**src/rtl/dram_uart_tx.sv**
```systemverilog
// Result uploader: walks a byte-wide DRAM region and sends each byte to the PC
// as an 8N1 UART frame, then flags completion to main_control.
module dram_uart_tx #(
    parameter int          CLKS_PER_BIT = 434,
    parameter logic [15:0] START_ADDR   = 16'd0,
    parameter logic [15:0] END_ADDR     = 16'd8,
    parameter int          READ_LAT     = 1
) (
    input  logic        clk,
    input  logic        rst,
    input  logic        start_transmit,
    input  logic [7:0]  mem_q,
    output logic [15:0] mem_addr,
    output logic        mem_req,
    output logic        data_to_pc,
    output logic        busy,
    output logic        end_transmitting
);

    localparam int                BAUD_W     = (CLKS_PER_BIT > 2) ? $clog2(CLKS_PER_BIT) : 1;
    localparam logic [BAUD_W-1:0] BAUD_LAST  = BAUD_W'(CLKS_PER_BIT - 1);
    localparam logic [1:0]        FETCH_LAST = 2'(READ_LAT);

    typedef enum logic [2:0] {
        S_IDLE,
        S_FETCH,
        S_START,
        S_DATA,
        S_STOP,
        S_DONE
    } state_t;

    state_t             state;
    logic               start_prev;
    logic               start_edge;
    logic               baud_done;
    logic [7:0]         shift_reg;
    logic [BAUD_W-1:0]  baud_cnt;
    logic [2:0]         bit_idx;
    logic [1:0]         fetch_cnt;

    assign start_edge = start_transmit & ~start_prev;
    assign baud_done  = (baud_cnt == BAUD_LAST);

    // The byte is latched once at the end of FETCH, so DRAM activity during
    // the frame cannot disturb what is already on the line.
    always_ff @(posedge clk or posedge rst) begin
        if (rst) begin
            state            <= S_IDLE;
            start_prev       <= 1'b0;
            mem_addr         <= START_ADDR;
            mem_req          <= 1'b0;
            data_to_pc       <= 1'b1;
            busy             <= 1'b0;
            end_transmitting <= 1'b0;
            shift_reg        <= 8'd0;
            baud_cnt         <= '0;
            bit_idx          <= 3'd0;
            fetch_cnt        <= 2'd0;
        end else begin
            start_prev <= start_transmit;
            case (state)
                S_IDLE, S_DONE: begin
                    if (start_edge) begin
                        state            <= S_FETCH;
                        mem_addr         <= START_ADDR;
                        mem_req          <= 1'b1;
                        busy             <= 1'b1;
                        end_transmitting <= 1'b0;
                        data_to_pc       <= 1'b1;
                        fetch_cnt        <= 2'd0;
                        baud_cnt         <= '0;
                        bit_idx          <= 3'd0;
                    end
                end
                S_FETCH: begin
                    if (fetch_cnt == FETCH_LAST) begin
                        shift_reg  <= mem_q;
                        fetch_cnt  <= 2'd0;
                        baud_cnt   <= '0;
                        data_to_pc <= 1'b0;
                        state      <= S_START;
                    end else begin
                        fetch_cnt <= fetch_cnt + 2'd1;
                    end
                end
                S_START: begin
                    if (baud_done) begin
                        baud_cnt   <= '0;
                        bit_idx    <= 3'd0;
                        data_to_pc <= shift_reg[0];
                        state      <= S_DATA;
                    end else begin
                        baud_cnt <= baud_cnt + BAUD_W'(1);
                    end
                end
                S_DATA: begin
                    if (baud_done) begin
                        baud_cnt  <= '0;
                        shift_reg <= {1'b0, shift_reg[7:1]};
                        if (bit_idx == 3'd7) begin
                            data_to_pc <= 1'b1;
                            state      <= S_STOP;
                        end else begin
                            bit_idx    <= bit_idx + 3'd1;
                            data_to_pc <= shift_reg[1];
                        end
                    end else begin
                        baud_cnt <= baud_cnt + BAUD_W'(1);
                    end
                end
                S_STOP: begin
                    if (baud_done) begin
                        baud_cnt <= '0;
                        // Compare before incrementing so END_ADDR of 16'hFFFF never wraps.
                        if (mem_addr == END_ADDR) begin
                            state            <= S_DONE;
                            busy             <= 1'b0;
                            mem_req          <= 1'b0;
                            end_transmitting <= 1'b1;
                        end else begin
                            mem_addr  <= mem_addr + 16'd1;
                            fetch_cnt <= 2'd0;
                            state     <= S_FETCH;
                        end
                    end else begin
                        baud_cnt <= baud_cnt + BAUD_W'(1);
                    end
                end
                default: begin
                    state <= S_IDLE;
                end
            endcase
        end
    end

endmodule

```
**config.mk**
```make
export PLATFORM = asap7
export DESIGN_NAME = dram_uart_tx
export DESIGN_NICKNAME = d
export VERILOG_FILES = /design/src/rtl/dram_uart_tx.sv
export SDC_FILE = /design/constraint.sdc
export NUM_CORES = 1
export LEC_CHECK = 0
export BUFFER_PORTS_ARGS = -buffer_cell BUFx2_ASAP7_75t_R
export CORE_MARGIN = 1
export CORE_UTILIZATION = 54
export CORNER = TC
export CTS_CLUSTER_SIZE = 16
export DETAILED_ROUTE_END_ITERATION = 10
export HOLD_SLACK_MARGIN = 3.0
export PLACE_DENSITY = 0.88
export SYNTH_ARGS = -nofsm -noshare
export SYNTH_HDL_FRONTEND = slang
export SYNTH_SLANG_ARGS = --single-unit
export TNS_END_PERCENT = 100
```
**constraint.sdc**
```tcl
# times in ps, capacitances in fF
create_clock -name clk -period 280 [get_ports clk]
set_input_delay 28 -clock clk [delete_from_list [all_inputs] [get_ports clk]]
set_output_delay 28 -clock clk [all_outputs]
set_load 1 [all_outputs]
```
# Yosys cells after proc, flatten, opt, wreduce, memory -nomap -nowiden
# Cells that the tools add are included.
# word_totals
reg_bits,45
output_inout_bits,20
word_cells,93
# op_classes
addsub,4
n_eq_ne,18
muxes,42
bitwise,2
reduce_logical,17
# op_table
op,count
$mux W16,3
$mux W3,11
$pmux W16 S2,1
$mux W9,3
$pmux W9 S3,1
$ne A2 B2 Y1 const B,9
$add A16 B1 Y16 const B,1
$eq A16 B4 Y1 const B,1
$mux W8,2
$pmux W8 S2,1
$pmux W3 S5,1
$reduce_and A4 Y1,3
$mux W1,10
$reduce_and A5 Y1,2
$add A9 B1 Y9 const B,1
$eq A3 B3 Y1 const B,3
$eq A9 B9 Y1 const B,1
$pmux W3 S3,1
$reduce_bool A3 Y1,3
$mux W2,4
$eq A3 B2 Y1 const B,2
$pmux W2 S3,1
$reduce_and A3 Y1,2
$reduce_and A6 Y1,1
other kinds (13),15

# Logic depth before layout (Yosys ltp)
# Gate-level depths: netlist of run 1.
# depth
depth_word,4
ltp_mapped,9
depth_no_buf,6

# Worst setup path before layout of run 1
# Ideal clock, no wire load.
# synth_path
path_type,flip-flop to flip-flop
startpoint,register mem_addr[1]
endpoint,register mem_addr[15]
setup_ps,18.5
t_arrival_ps,293.2
t_required_ps,261.5
slack_ps,-31.7
stages_incl_launch_ff,7
n_path_buf,0
synth_period_minus_slack_ps,311.7
path_cell_list,DFFASRHQNx1 > OR5x1 > OR4x1 > NOR2x1 > AND2x2 > AND5x1 > OR3x2
# synth_between
elab_chain_len,4
word_cells_on_any_way,7
# synth_rtl
item,line,rtl
from (decl),13,"output logic [15:0] mem_addr,"
from (signal assigned),122,mem_addr <= mem_addr + 16'd1;
$add A16 B1 Y16,122,
$mux W16,116,if (mem_addr == END_ADDR) begin
$mux W16,113,if (baud_done) begin
$pmux W16 S2,62,case (state)
# Parallel ways exist; a longest one is shown, timed or not. The select of a mux whose other input is x is not followed.
# A chain may end at the register's enable or synchronous reset.

# Worst setup path in the final report of run 1
# layout_path
startpoint,register state[0]
endpoint,register mem_addr[2]
# layout_between
elab_chain_len,4
word_cells_on_any_way,10
# layout_rtl
item,line,rtl
from (decl),33,state_t state;
from (signal assigned),49,state <= S_IDLE;
from (signal assigned),65,state <= S_FETCH;
from (signal assigned),82,state <= S_START;
$eq A3 B3 Y1 or $logic_not A3 Y1 (tied branches),62,
$reduce_or A2 Y1,62,
$ne A2 B2 Y1 (no source line) or $reduce_bool A2 Y1 (tied branches),n/a,
$reduce_and A4 Y1 (no source line),n/a,
# Parallel ways exist; a longest one is shown, timed or not.

==> results.md, run 1 <==
- Final Slew Violations: 0
- # nets final: 451
- H-Tree Depth: 2
- Compound-cell area share of the yosys netlist: 23.4%
- Simple-Gate Fraction of Synth Area: 26.1%
- Main combinational cell family by area after synthesis: simple AND/OR/NAND/NOR gates
- Final setup fails: 24
- M4 routed WL: 107 um
- R2R depth: 6
- Failing checks: negative setup slack
- Final worst path period need: 305 ps
- CTS root buffer: BUFx2
- Worst-path clk slew: 44 ps
- Seq cells post-synth: 45
- R2R Setup Slk: -25 ps
- Max cap viols: 0
- CP Class: flop to flop
- Clk buf depth: 2
- Pre-antenna DRT Iters: 3
- Die area: 114 sq um
- Fin crit share: 109%
- IO Pins: 31
- WL M2: 292 um
- Largest net degree at the start of global routing: 27
- Status: finished, violations left
- RSZ-0062 raised after global routing: true
- Total power: 1.02 mW
- N_diodes: 0
- Switching share of power: 42.9%
- CTS tree: built
- PwrDens: 19100 nW/um^2
- Die H: 10.7 um
- Top-area cell type share of the netlist area: 42.1%
- Xor-xnor portion of the synthesized cell area: 1.19%
- Int Pwr: 0.581 mW
- Clock network fraction of total power: 9.4%
- Final Hold Vio Count: 0
- Max FFs per register: 16
- HPWL after detailed placement: 611 um
- Adder-cell area share of the yosys netlist: 0%
- DRC viols: 0
- Max Clk Rate: 3280 MHz
- CP arrival: 344 ps
- Clock latency on the worst-skew pair: 59 ps
- Number of global-route vias before repair: 3191
- Critical path required time: 319 ps
- Starting DRT DRC Count: 74
- Critical R2R Capture: mem_addr[2]$_DFFE_PP0P_
- Net Sw Power: 0.437 mW
- Total grt overflow: 0
- Clk sinks: 45
- CORE AREA: 71.9 sq um
- Seq/Total Area, Yosys: 42.1%
- Mean Syn Cell Area: 0.134 sq um
- Initial Util: 56.4%
- FF-to-FF Start: state[0]$_DFFE_PP0P_
- Layout cell share with drive strength beyond 1: 40.8%
- Final worst setup slack: -24.8 ps
- Max_slew headroom: 63.1%
- Crit path launch type: flop
- Buffers on Ports: 30
- WL M3: 444 um
- Worst Hold Class: input pin to asynchronous set/reset pin
- Sequential share of power: 22.7%
- Area leader, netlist: DFFASRHQNx1
- Vias per inst: 6.89
- First-pass GRT wire length: 1430 um
- GRT Overall Usage: 9.76%
- Synth area leaders: DFFASRHQNx1 (42%), AO21x1 (6.7%), OA21x2 (5.8%), NAND2x1 (5.6%), INVx1 (3.8%)
- Synth Instances: 302
- Maximum vdd drop: 0.00589 V
- Skew final: 8.38 ps
- CTS Buf Count: 5
- P&R area growth vs syn: 31.8%
- Crit end category: flop
- RePlAce Congestion: 0.537
- Highest fanout seen on the critical path: 5
- Place WS: -30.8 ps
- Cell Rows: 31
- Comb pwr share: 68.0%
- Mapped Area: 40.5 sq um
- Chip width: 10.7 um
- Via count: 3466
- Post-route ant nets: 0
- Wire per inst: 1.74 um
- Ys Warns: 1
- Worst-Margin Slew: 118 ps
- Synth unique cells: 36
- Detailed Route WL: 874 um
- Static Leak: 44.1 nW
-- per-stage QoR --
stage               hold WS, ps  instances  TNS, ps  util [%]  area [sq um]
global placement           37.3        478     -200      70.1          50.4
detailed placement         37.4        478     -303      70.1          50.4
global route               5.44        503     -499      74.3          53.4
finish                     4.33        503     -214      74.3          53.4
floorplan                  17.6        346     -100         -          42.9
CTS                        3.95        501     -148      73.8          53.0
-- cells by family after synthesis --
family / Yosys count
AOI/OAI and AO/OA: 88
other: 1
buffers and inverters: 52
DFF: 45
and+or+nand+nor: 113
xor gates and xnor gates: 3
-- per-layer routing --
layer / global-route usage [%] / vias to the layer above / share of wire, %
M7: 0 / - / 0
M6: 0 / 0 / 0
M5: 2.93 / 0 / 3.5
M4: 2.92 / 32 / 12
M3: 20.2 / 279 / 51
M2: 21.6 / 1861 / 33
M1: - / 1294 / -
-- worst max-delay path by stage --
stage	startpoint	endpoint	depth (start not counted)
detailed placement	state[2]$_DFFE_PP0P_	mem_addr[15]$_DFFE_PP0P_	6
global route	state[0]$_DFFE_PP0P_	mem_addr[2]$_DFFE_PP0P_	6
CTS	state[0]$_DFFE_PP0P_	mem_addr[2]$_DFFE_PP0P_	6
global placement	state[2]$_DFFE_PP0P_	mem_addr[15]$_DFFE_PP0P_	6
finish	state[0]$_DFFE_PP0P_	mem_addr[2]$_DFFE_PP0P_	6
floorplan	mem_addr[0]$_DFFE_PP0P_	mem_addr[15]$_DFFE_PP0P_	7
-- synth_stat cells (all sizes together) --
master	n
OA211	2
XNOR2	3
AOI22	1
AND3	15
AO222	1
AOI211	2
NAND3	1
OR3	12
AO21	31
OA21	23
AND4	11
DFFASRHQN	45
AO22	2
TIEHI	1
OR5	2
OAI21	9
BUF	16
AND2	14
AO32	5
AND5	5
NAND2	27
AOI21	6
NOR2	11
AO221	3
OAI22	2
OR2	6
INV	36
OR4	9
AOI221	1
-- final cells by class --
class,instances,area (sq um)
multi-input combinational,206,21.7
sequential,45,17.1
tap,62,1.81
clock buffer,7,0.612
inverter,36,1.63
tie,45,1.97
timing repair buffer,101,8.59
fill,331,18.4
clock inverter,1,0.0729
-- power groups by stage --
stage	clock network (mW)	registers [mW]	logic, mW
final	0.0954	0.231	0.692
after global routing	0.102	0.233	0.718
after CTS	0.0958	0.230	0.667
after detailed placement	0	0.235	0.598
after global placement	0	0.234	0.591
after floorplan	0	0.231	0.479
-- cells in the final DEF, fill, tap and decap left out, types with 4 or more instances in the layout --
cell type     n
OAI21x1       9
INVx1        32
AO21x1       29
OA21x2       23
AND3x1       14
AND5x1        4
NOR2x1       10
BUFx3        61
INVx2         4
TIEHIx1      45
OR2x2         6
OR4x1         7
DFFASRHQNx1  45
AOI21x1       6
OR3x1        11
NAND2x1      21
AND4x1        9
BUFx6f        4
AND2x2       12
NAND2x2       7
AO32x1        5
BUFx2        41
-- worst max-delay path, cell delays in order, from the launching register on --
cell	delay, ps
DFFASRHQNx1	83
OR2x2	33
AOI221x1	23
OR3x1	44
OR4x1	43
OR4x2	49
NAND2x1	12
-- repair_timing --
item,4_1_cts,5_1_grt
endpoints found under the hold margin,25,1
gates cloned,2,0
endpoints found under the setup margin,31,38
gates resized for setup,15,5
pin swaps,16,7
hold buffers,4,1
setup buffers,9,1
No activity file was read; power rests on OpenSTA's default activity.
==> inputs of run 2 (changes only) <==
--- a/config.mk
+++ b/config.mk
@@ -13,6 +13,7 @@
 export DETAILED_ROUTE_END_ITERATION = 10
 export HOLD_SLACK_MARGIN = 3.0
 export PLACE_DENSITY = 0.88
+export REMOVE_ABC_BUFFERS = 1
 export SYNTH_ARGS = -nofsm -noshare
 export SYNTH_HDL_FRONTEND = slang
 export SYNTH_SLANG_ARGS = --single-unit
==> results.md, run 2 (synthesis results as in run 1) <==
- HPWL after detailed placement: 651 um
- P&R area growth vs syn: 33.0%
- Critical path required time: 321 ps
- Detailed Route WL: 928 um
- Most frequent cells in the layout: BUFx3 (67), DFFASRHQNx1 (45), TIEHIx1 (45), BUFx2 (43), INVx1 (33)
- Final worst path period need: 298 ps
- CP Class: flop to flop
- Largest net degree at the start of global routing: 28
- RePlAce Congestion: 0.573
- Final Slew Violations: 0
- Switching share of power: 42.3%
- Max Clk Rate: 3350 MHz
- Final worst setup slack: -18.1 ps
- Fin crit share: 106%
- Total grt overflow: 0
- Critical Path Start: state[2]$_DFFE_PP0P_
- R2R Setup Slk: -18 ps
- PwrDens: 19200 nW/um^2
- Pre-antenna DRT Iters: 4
- Static Leak: 45.1 nW
- CTS root buffer: BUFx2
- Cells after DPL: 480
- Skew final: 6.46 ps
- IO Pins: 31
- R2R depth: 8
- Highest fanout seen on the critical path: 5
- Buffers on Ports: 30
- Worst Hold Class: input pin to flop
- GRT Overall Usage: 9.91%
- Final setup fails: 18
- FILL cells: 355
- Final Hold Vio Count: 0
- FF-to-FF Start: state[2]$_DFFE_PP0P_
- Total power: 1.04 mW
- Setup crit end: bit_idx[2]$_DFFE_PP0P_
- Net Sw Power: 0.439 mW
- Status: finished, violations left
- Initial Util: 56.4%
- Wire per inst: 1.82 um
- N_diodes: 0
- H-Tree Depth: 2
- Max FFs per register: 16
- Via count: 3490
- Max cap viols: 0
- First-pass GRT wire length: 1460 um
- Crit path launch type: flop
- Chip width: 10.7 um
- Number of global-route vias before repair: 3187
- Layout Cells excl Fill: 510
- Critical R2R Capture: bit_idx[2]$_DFFE_PP0P_
- Vias per inst: 6.84
- Storage cell area: 17.1 sq um
- Die H: 10.7 um
- Worst-Margin Slew: 92.9 ps
- Crit end category: flop
- # nets final: 458
- RSZ-0062 raised after global routing: true
- Sequential share of power: 21.9%
- Clock network fraction of total power: 8.4%
- CTS Buf Count: 5
- Clock latency on the worst-skew pair: 55 ps
- Die area: 114 sq um
- Maximum vdd drop: 0.00611 V
- CTS tree: built
- Failing checks: negative setup slack
- Layout Utilization: 75.0%
- CP arrival: 339 ps
- Post-route ant nets: 0
- DRC viols: 0
- Max_slew headroom: 71.0%
- Starting DRT DRC Count: 65
- Commonest non-fill, non-tap cell in the layout: BUFx3
- Clk sinks: 45
- CORE AREA: 71.9 sq um
- Place WS: -23.1 ps
- Comb pwr share: 69.7%
- Clk buf depth: 2
- Worst-path clk slew: 37 ps
- Area of the multi-input gates: 21.4 sq um
- Cell Rows: 31
- Int Pwr: 0.598 mW
- Layout cell share with drive strength beyond 1: 41.1%
## run 2: what timing repair did
item | in CTS | in global routing
gates resized for setup | 7 | 10
cloned | 1 | 0
setup buffers | 13 | 5
hold buffers | 5 | 0
pin swaps | 23 | 20
endpoints found under the hold margin | 20 | 0
setup endpoints to repair | 24 | 35
## run 2: cell type report
type / instances / share of cell area (%)
tap: 62 / 3.35
sequential: 45 / 31.7
timing repair buffer: 109 / 17.5
tie: 45 / 3.65
multi-input combinational: 205 / 39.7
inverter: 36 / 3.00
clock buffer: 8 / 1.08
## run 2: routing by layer
metal	GRT usage (%)	wire (um)	vias to the layer above
M2	21.6	310	1925
M3	22.3	503	239
M5	1.61	14	0
M6	0	0	0
M1	-	-	1307
M7	0	0	-
M4	2.34	101	19
## run 2: how the worst min path moves through the flow
stage | to | cells after the start | start
floorplan | start_prev$_DFF_PP0_ | 0 | start_transmit
global placement | start_prev$_DFF_PP0_ | 1 | start_transmit
detailed placement | start_prev$_DFF_PP0_ | 1 | start_transmit
CTS | start_prev$_DFF_PP0_ | 3 | start_transmit
global route | start_prev$_DFF_PP0_ | 3 | start_transmit
finish | start_prev$_DFF_PP0_ | 3 | start_transmit
## run 2: power by group through the flow
| stage | clock network, mW | logic (mW) | registers (mW) |
|---|---|---|---|
| 3_3_place_gp | 0 | 0.613 | 0.231 |
| 3_5_place_dp | 0 | 0.625 | 0.232 |
| 5_1_grt | 0.0933 | 0.744 | 0.229 |
| 2_1_floorplan | 0 | 0.419 | 0.249 |
| 6_report | 0.0872 | 0.722 | 0.227 |
| 4_1_cts | 0.0881 | 0.684 | 0.226 |
## run 2: critical path, cell delays in order (launching register included)
cell         delay, ps
DFFASRHQNx1         81
NAND2x1             26
BUFx3               23
AO221x1             30
BUFx3               21
OA211x2             33
NAND2x2             12
OR5x1               46
NAND2x1             13
## run 2: stage by stage
stage	setup TNS (ps)	hold slack (ps)	area, sq um
6_report	-141	8.07	53.9
5_1_grt	-238	3.93	53.9
4_1_cts	-127	5.54	52.9
3_5_place_dp	-251	37.7	50.5
3_3_place_gp	-156	38.0	50.5
2_1_floorplan	-1943	17.6	41.2
==> inputs of run 3 (changes only) <==
--- a/config.mk
+++ b/config.mk
@@ -14,6 +14,7 @@
 export HOLD_SLACK_MARGIN = 3.0
 export PLACE_DENSITY = 0.88
 export REMOVE_ABC_BUFFERS = 1
+export SKIP_LAST_GASP = 1
 export SYNTH_ARGS = -nofsm -noshare
 export SYNTH_HDL_FRONTEND = slang
 export SYNTH_SLANG_ARGS = --single-unit
==> results.md, run 3 (synthesis results as in run 1) <==
- P&R area growth vs syn: 33.0%
- Buffers on Ports: 30
- Post-route ant nets: 0
- DRC viols: 0
- Hold path cells: 3
- Clk buf depth: 2
- CP arrival: 339 ps
- IO Pins: 31
- Status: finished, violations left
- Chip width: 10.7 um
- HPWL after detailed placement: 651 um
- Layout cell share with drive strength beyond 1: 41.1%
- Skew final: 5.81 ps
- CORE AREA: 71.9 sq um
- Final worst setup slack: -17.6 ps
- CTS root buffer: BUFx2
- Static Leak: 45.1 nW
- Final setup fails: 18
- Die area: 114 sq um
- Layout Cells excl Fill: 510
- Worst-Margin Slew: 92.5 ps
- Clk sinks: 45
- Wire per inst: 1.82 um
- Final worst path period need: 298 ps
- CP Class: flop to flop
- R2R depth: 8
- # nets final: 458
- H-Tree Depth: 2
- Cells after DPL: 480
- Maximum vdd drop: 0.00610 V
- Max FFs per register: 16
- Max_slew headroom: 71.1%
- Place WS: -23.1 ps
- Via count: 3453
- CTS Buf Count: 5
- Initial Util: 56.4%
- Detailed Route WL: 929 um
- Crit end category: flop
- Failing checks: negative setup slack
- Starting DRT DRC Count: 79
- Most frequent cells in the layout: BUFx3 (67), DFFASRHQNx1 (45), TIEHIx1 (45), BUFx2 (43), INVx1 (33)
- Clock latency on the worst-skew pair: 55 ps
- Fin crit share: 106%
- Commonest non-fill, non-tap cell in the layout: BUFx3
- RePlAce Congestion: 0.573
- Die H: 10.7 um
- CTS tree: built
- Worst Hold Class: input pin to flop
- First-pass GRT wire length: 1460 um
- Pre-antenna DRT Iters: 4
- Max Clk Rate: 3360 MHz
- Number of global-route vias before repair: 3189
- Final Hold Vio Count: 0
- N_diodes: 0
- PwrDens: 19200 nW/um^2
- RSZ-0062 raised after global routing: true
- Total power: 1.04 mW
- Largest net degree at the start of global routing: 28
- Crit path launch type: flop
- Worst-path clk slew: 37 ps
- Max cap viols: 0
- Highest fanout seen on the critical path: 5
- Vias per inst: 6.77
- Final Slew Violations: 0
- Cell Rows: 31
- GRT Overall Usage: 9.91%
- Final setup TNS: -134 ps
- Total grt overflow: 0
- Critical path required time: 321 ps
-- run 3: area by class of cell --
class / instances / area (sq um)
Clock buffer: 8 / 0.583
Fill cell: 355 / 18.0
Inverter: 36 / 1.62
Multi-Input combinational cell: 205 / 21.4
Sequential cell: 45 / 17.1
Tap cell: 62 / 1.81
Tie cell: 45 / 1.97
Timing Repair Buffer: 109 / 9.43
-- run 3: where the power goes --
| group | switching (mW) | leakage, nW | internal [mW] |
|---|---|---|---|
| clock network | 0.0584 | 0.546 | 0.0287 |
| logic | 0.347 | 37.6 | 0.374 |
| registers | 0.0318 | 7.05 | 0.195 |
-- run 3: through the flow --
| step | utilization, % | instance area [sq um] | hold WS (ps) |
|---|---|---|---|
| 6_report | 75.0 | 53.9 | 7.43 |
| 2_1_floorplan | - | 41.2 | 17.6 |
| 4_1_cts | 73.5 | 52.9 | 5.54 |
| 5_1_grt | 75.0 | 53.9 | 3.93 |
| 3_5_place_dp | 70.3 | 50.5 | 37.7 |
| 3_3_place_gp | 70.3 | 50.5 | 38.0 |
-- run 3: per-layer routing --
layer	global-route usage [%]	vias to the layer above	wire, um
M1	-	1307	-
M2	21.6	1877	315
M3	22.3	250	508
M4	2.34	19	94
M5	1.61	0	11
M6	0	0	0
M7	0	-	0
-- run 3: worst max-delay path: stages, from the launching register on --
cell         delay [ps]
DFFASRHQNx1          81
NAND2x1              26
BUFx3                23
AO221x1              30
BUFx3                21
OA211x2              33
NAND2x2              12
OR5x1                46
NAND2x1              13
-- run 3: what timing repair did --
item / in CTS / in global routing
endpoints found under the hold margin: 20 / 0
pin swaps: 23 / 20
setup endpoints to repair: 24 / 35
hold buffers: 5 / 0
setup buffers: 13 / 5
gates cloned: 1 / 0
gates resized for setup: 7 / 10
-- run 3: final timing paths --
kind | start | endpoint | slack [ps]
hold / removal | start_transmit | start_prev$_DFF_PP0_ | 7
hold reg to reg | end_transmitting$_DFFE_PP0P_ | end_transmitting$_DFFE_PP0P_ | 55
setup / recovery | state[2]$_DFFE_PP0P_ | bit_idx[2]$_DFFE_PP0P_ | -18
min in group asynchronous | rst | baud_cnt[4]$_DFFE_PP0P_ | 16
setup reg to reg | state[2]$_DFFE_PP0P_ | bit_idx[2]$_DFFE_PP0P_ | -18
max in group asynchronous | rst | shift_reg[1]$_DFFE_PP0P_ | 179
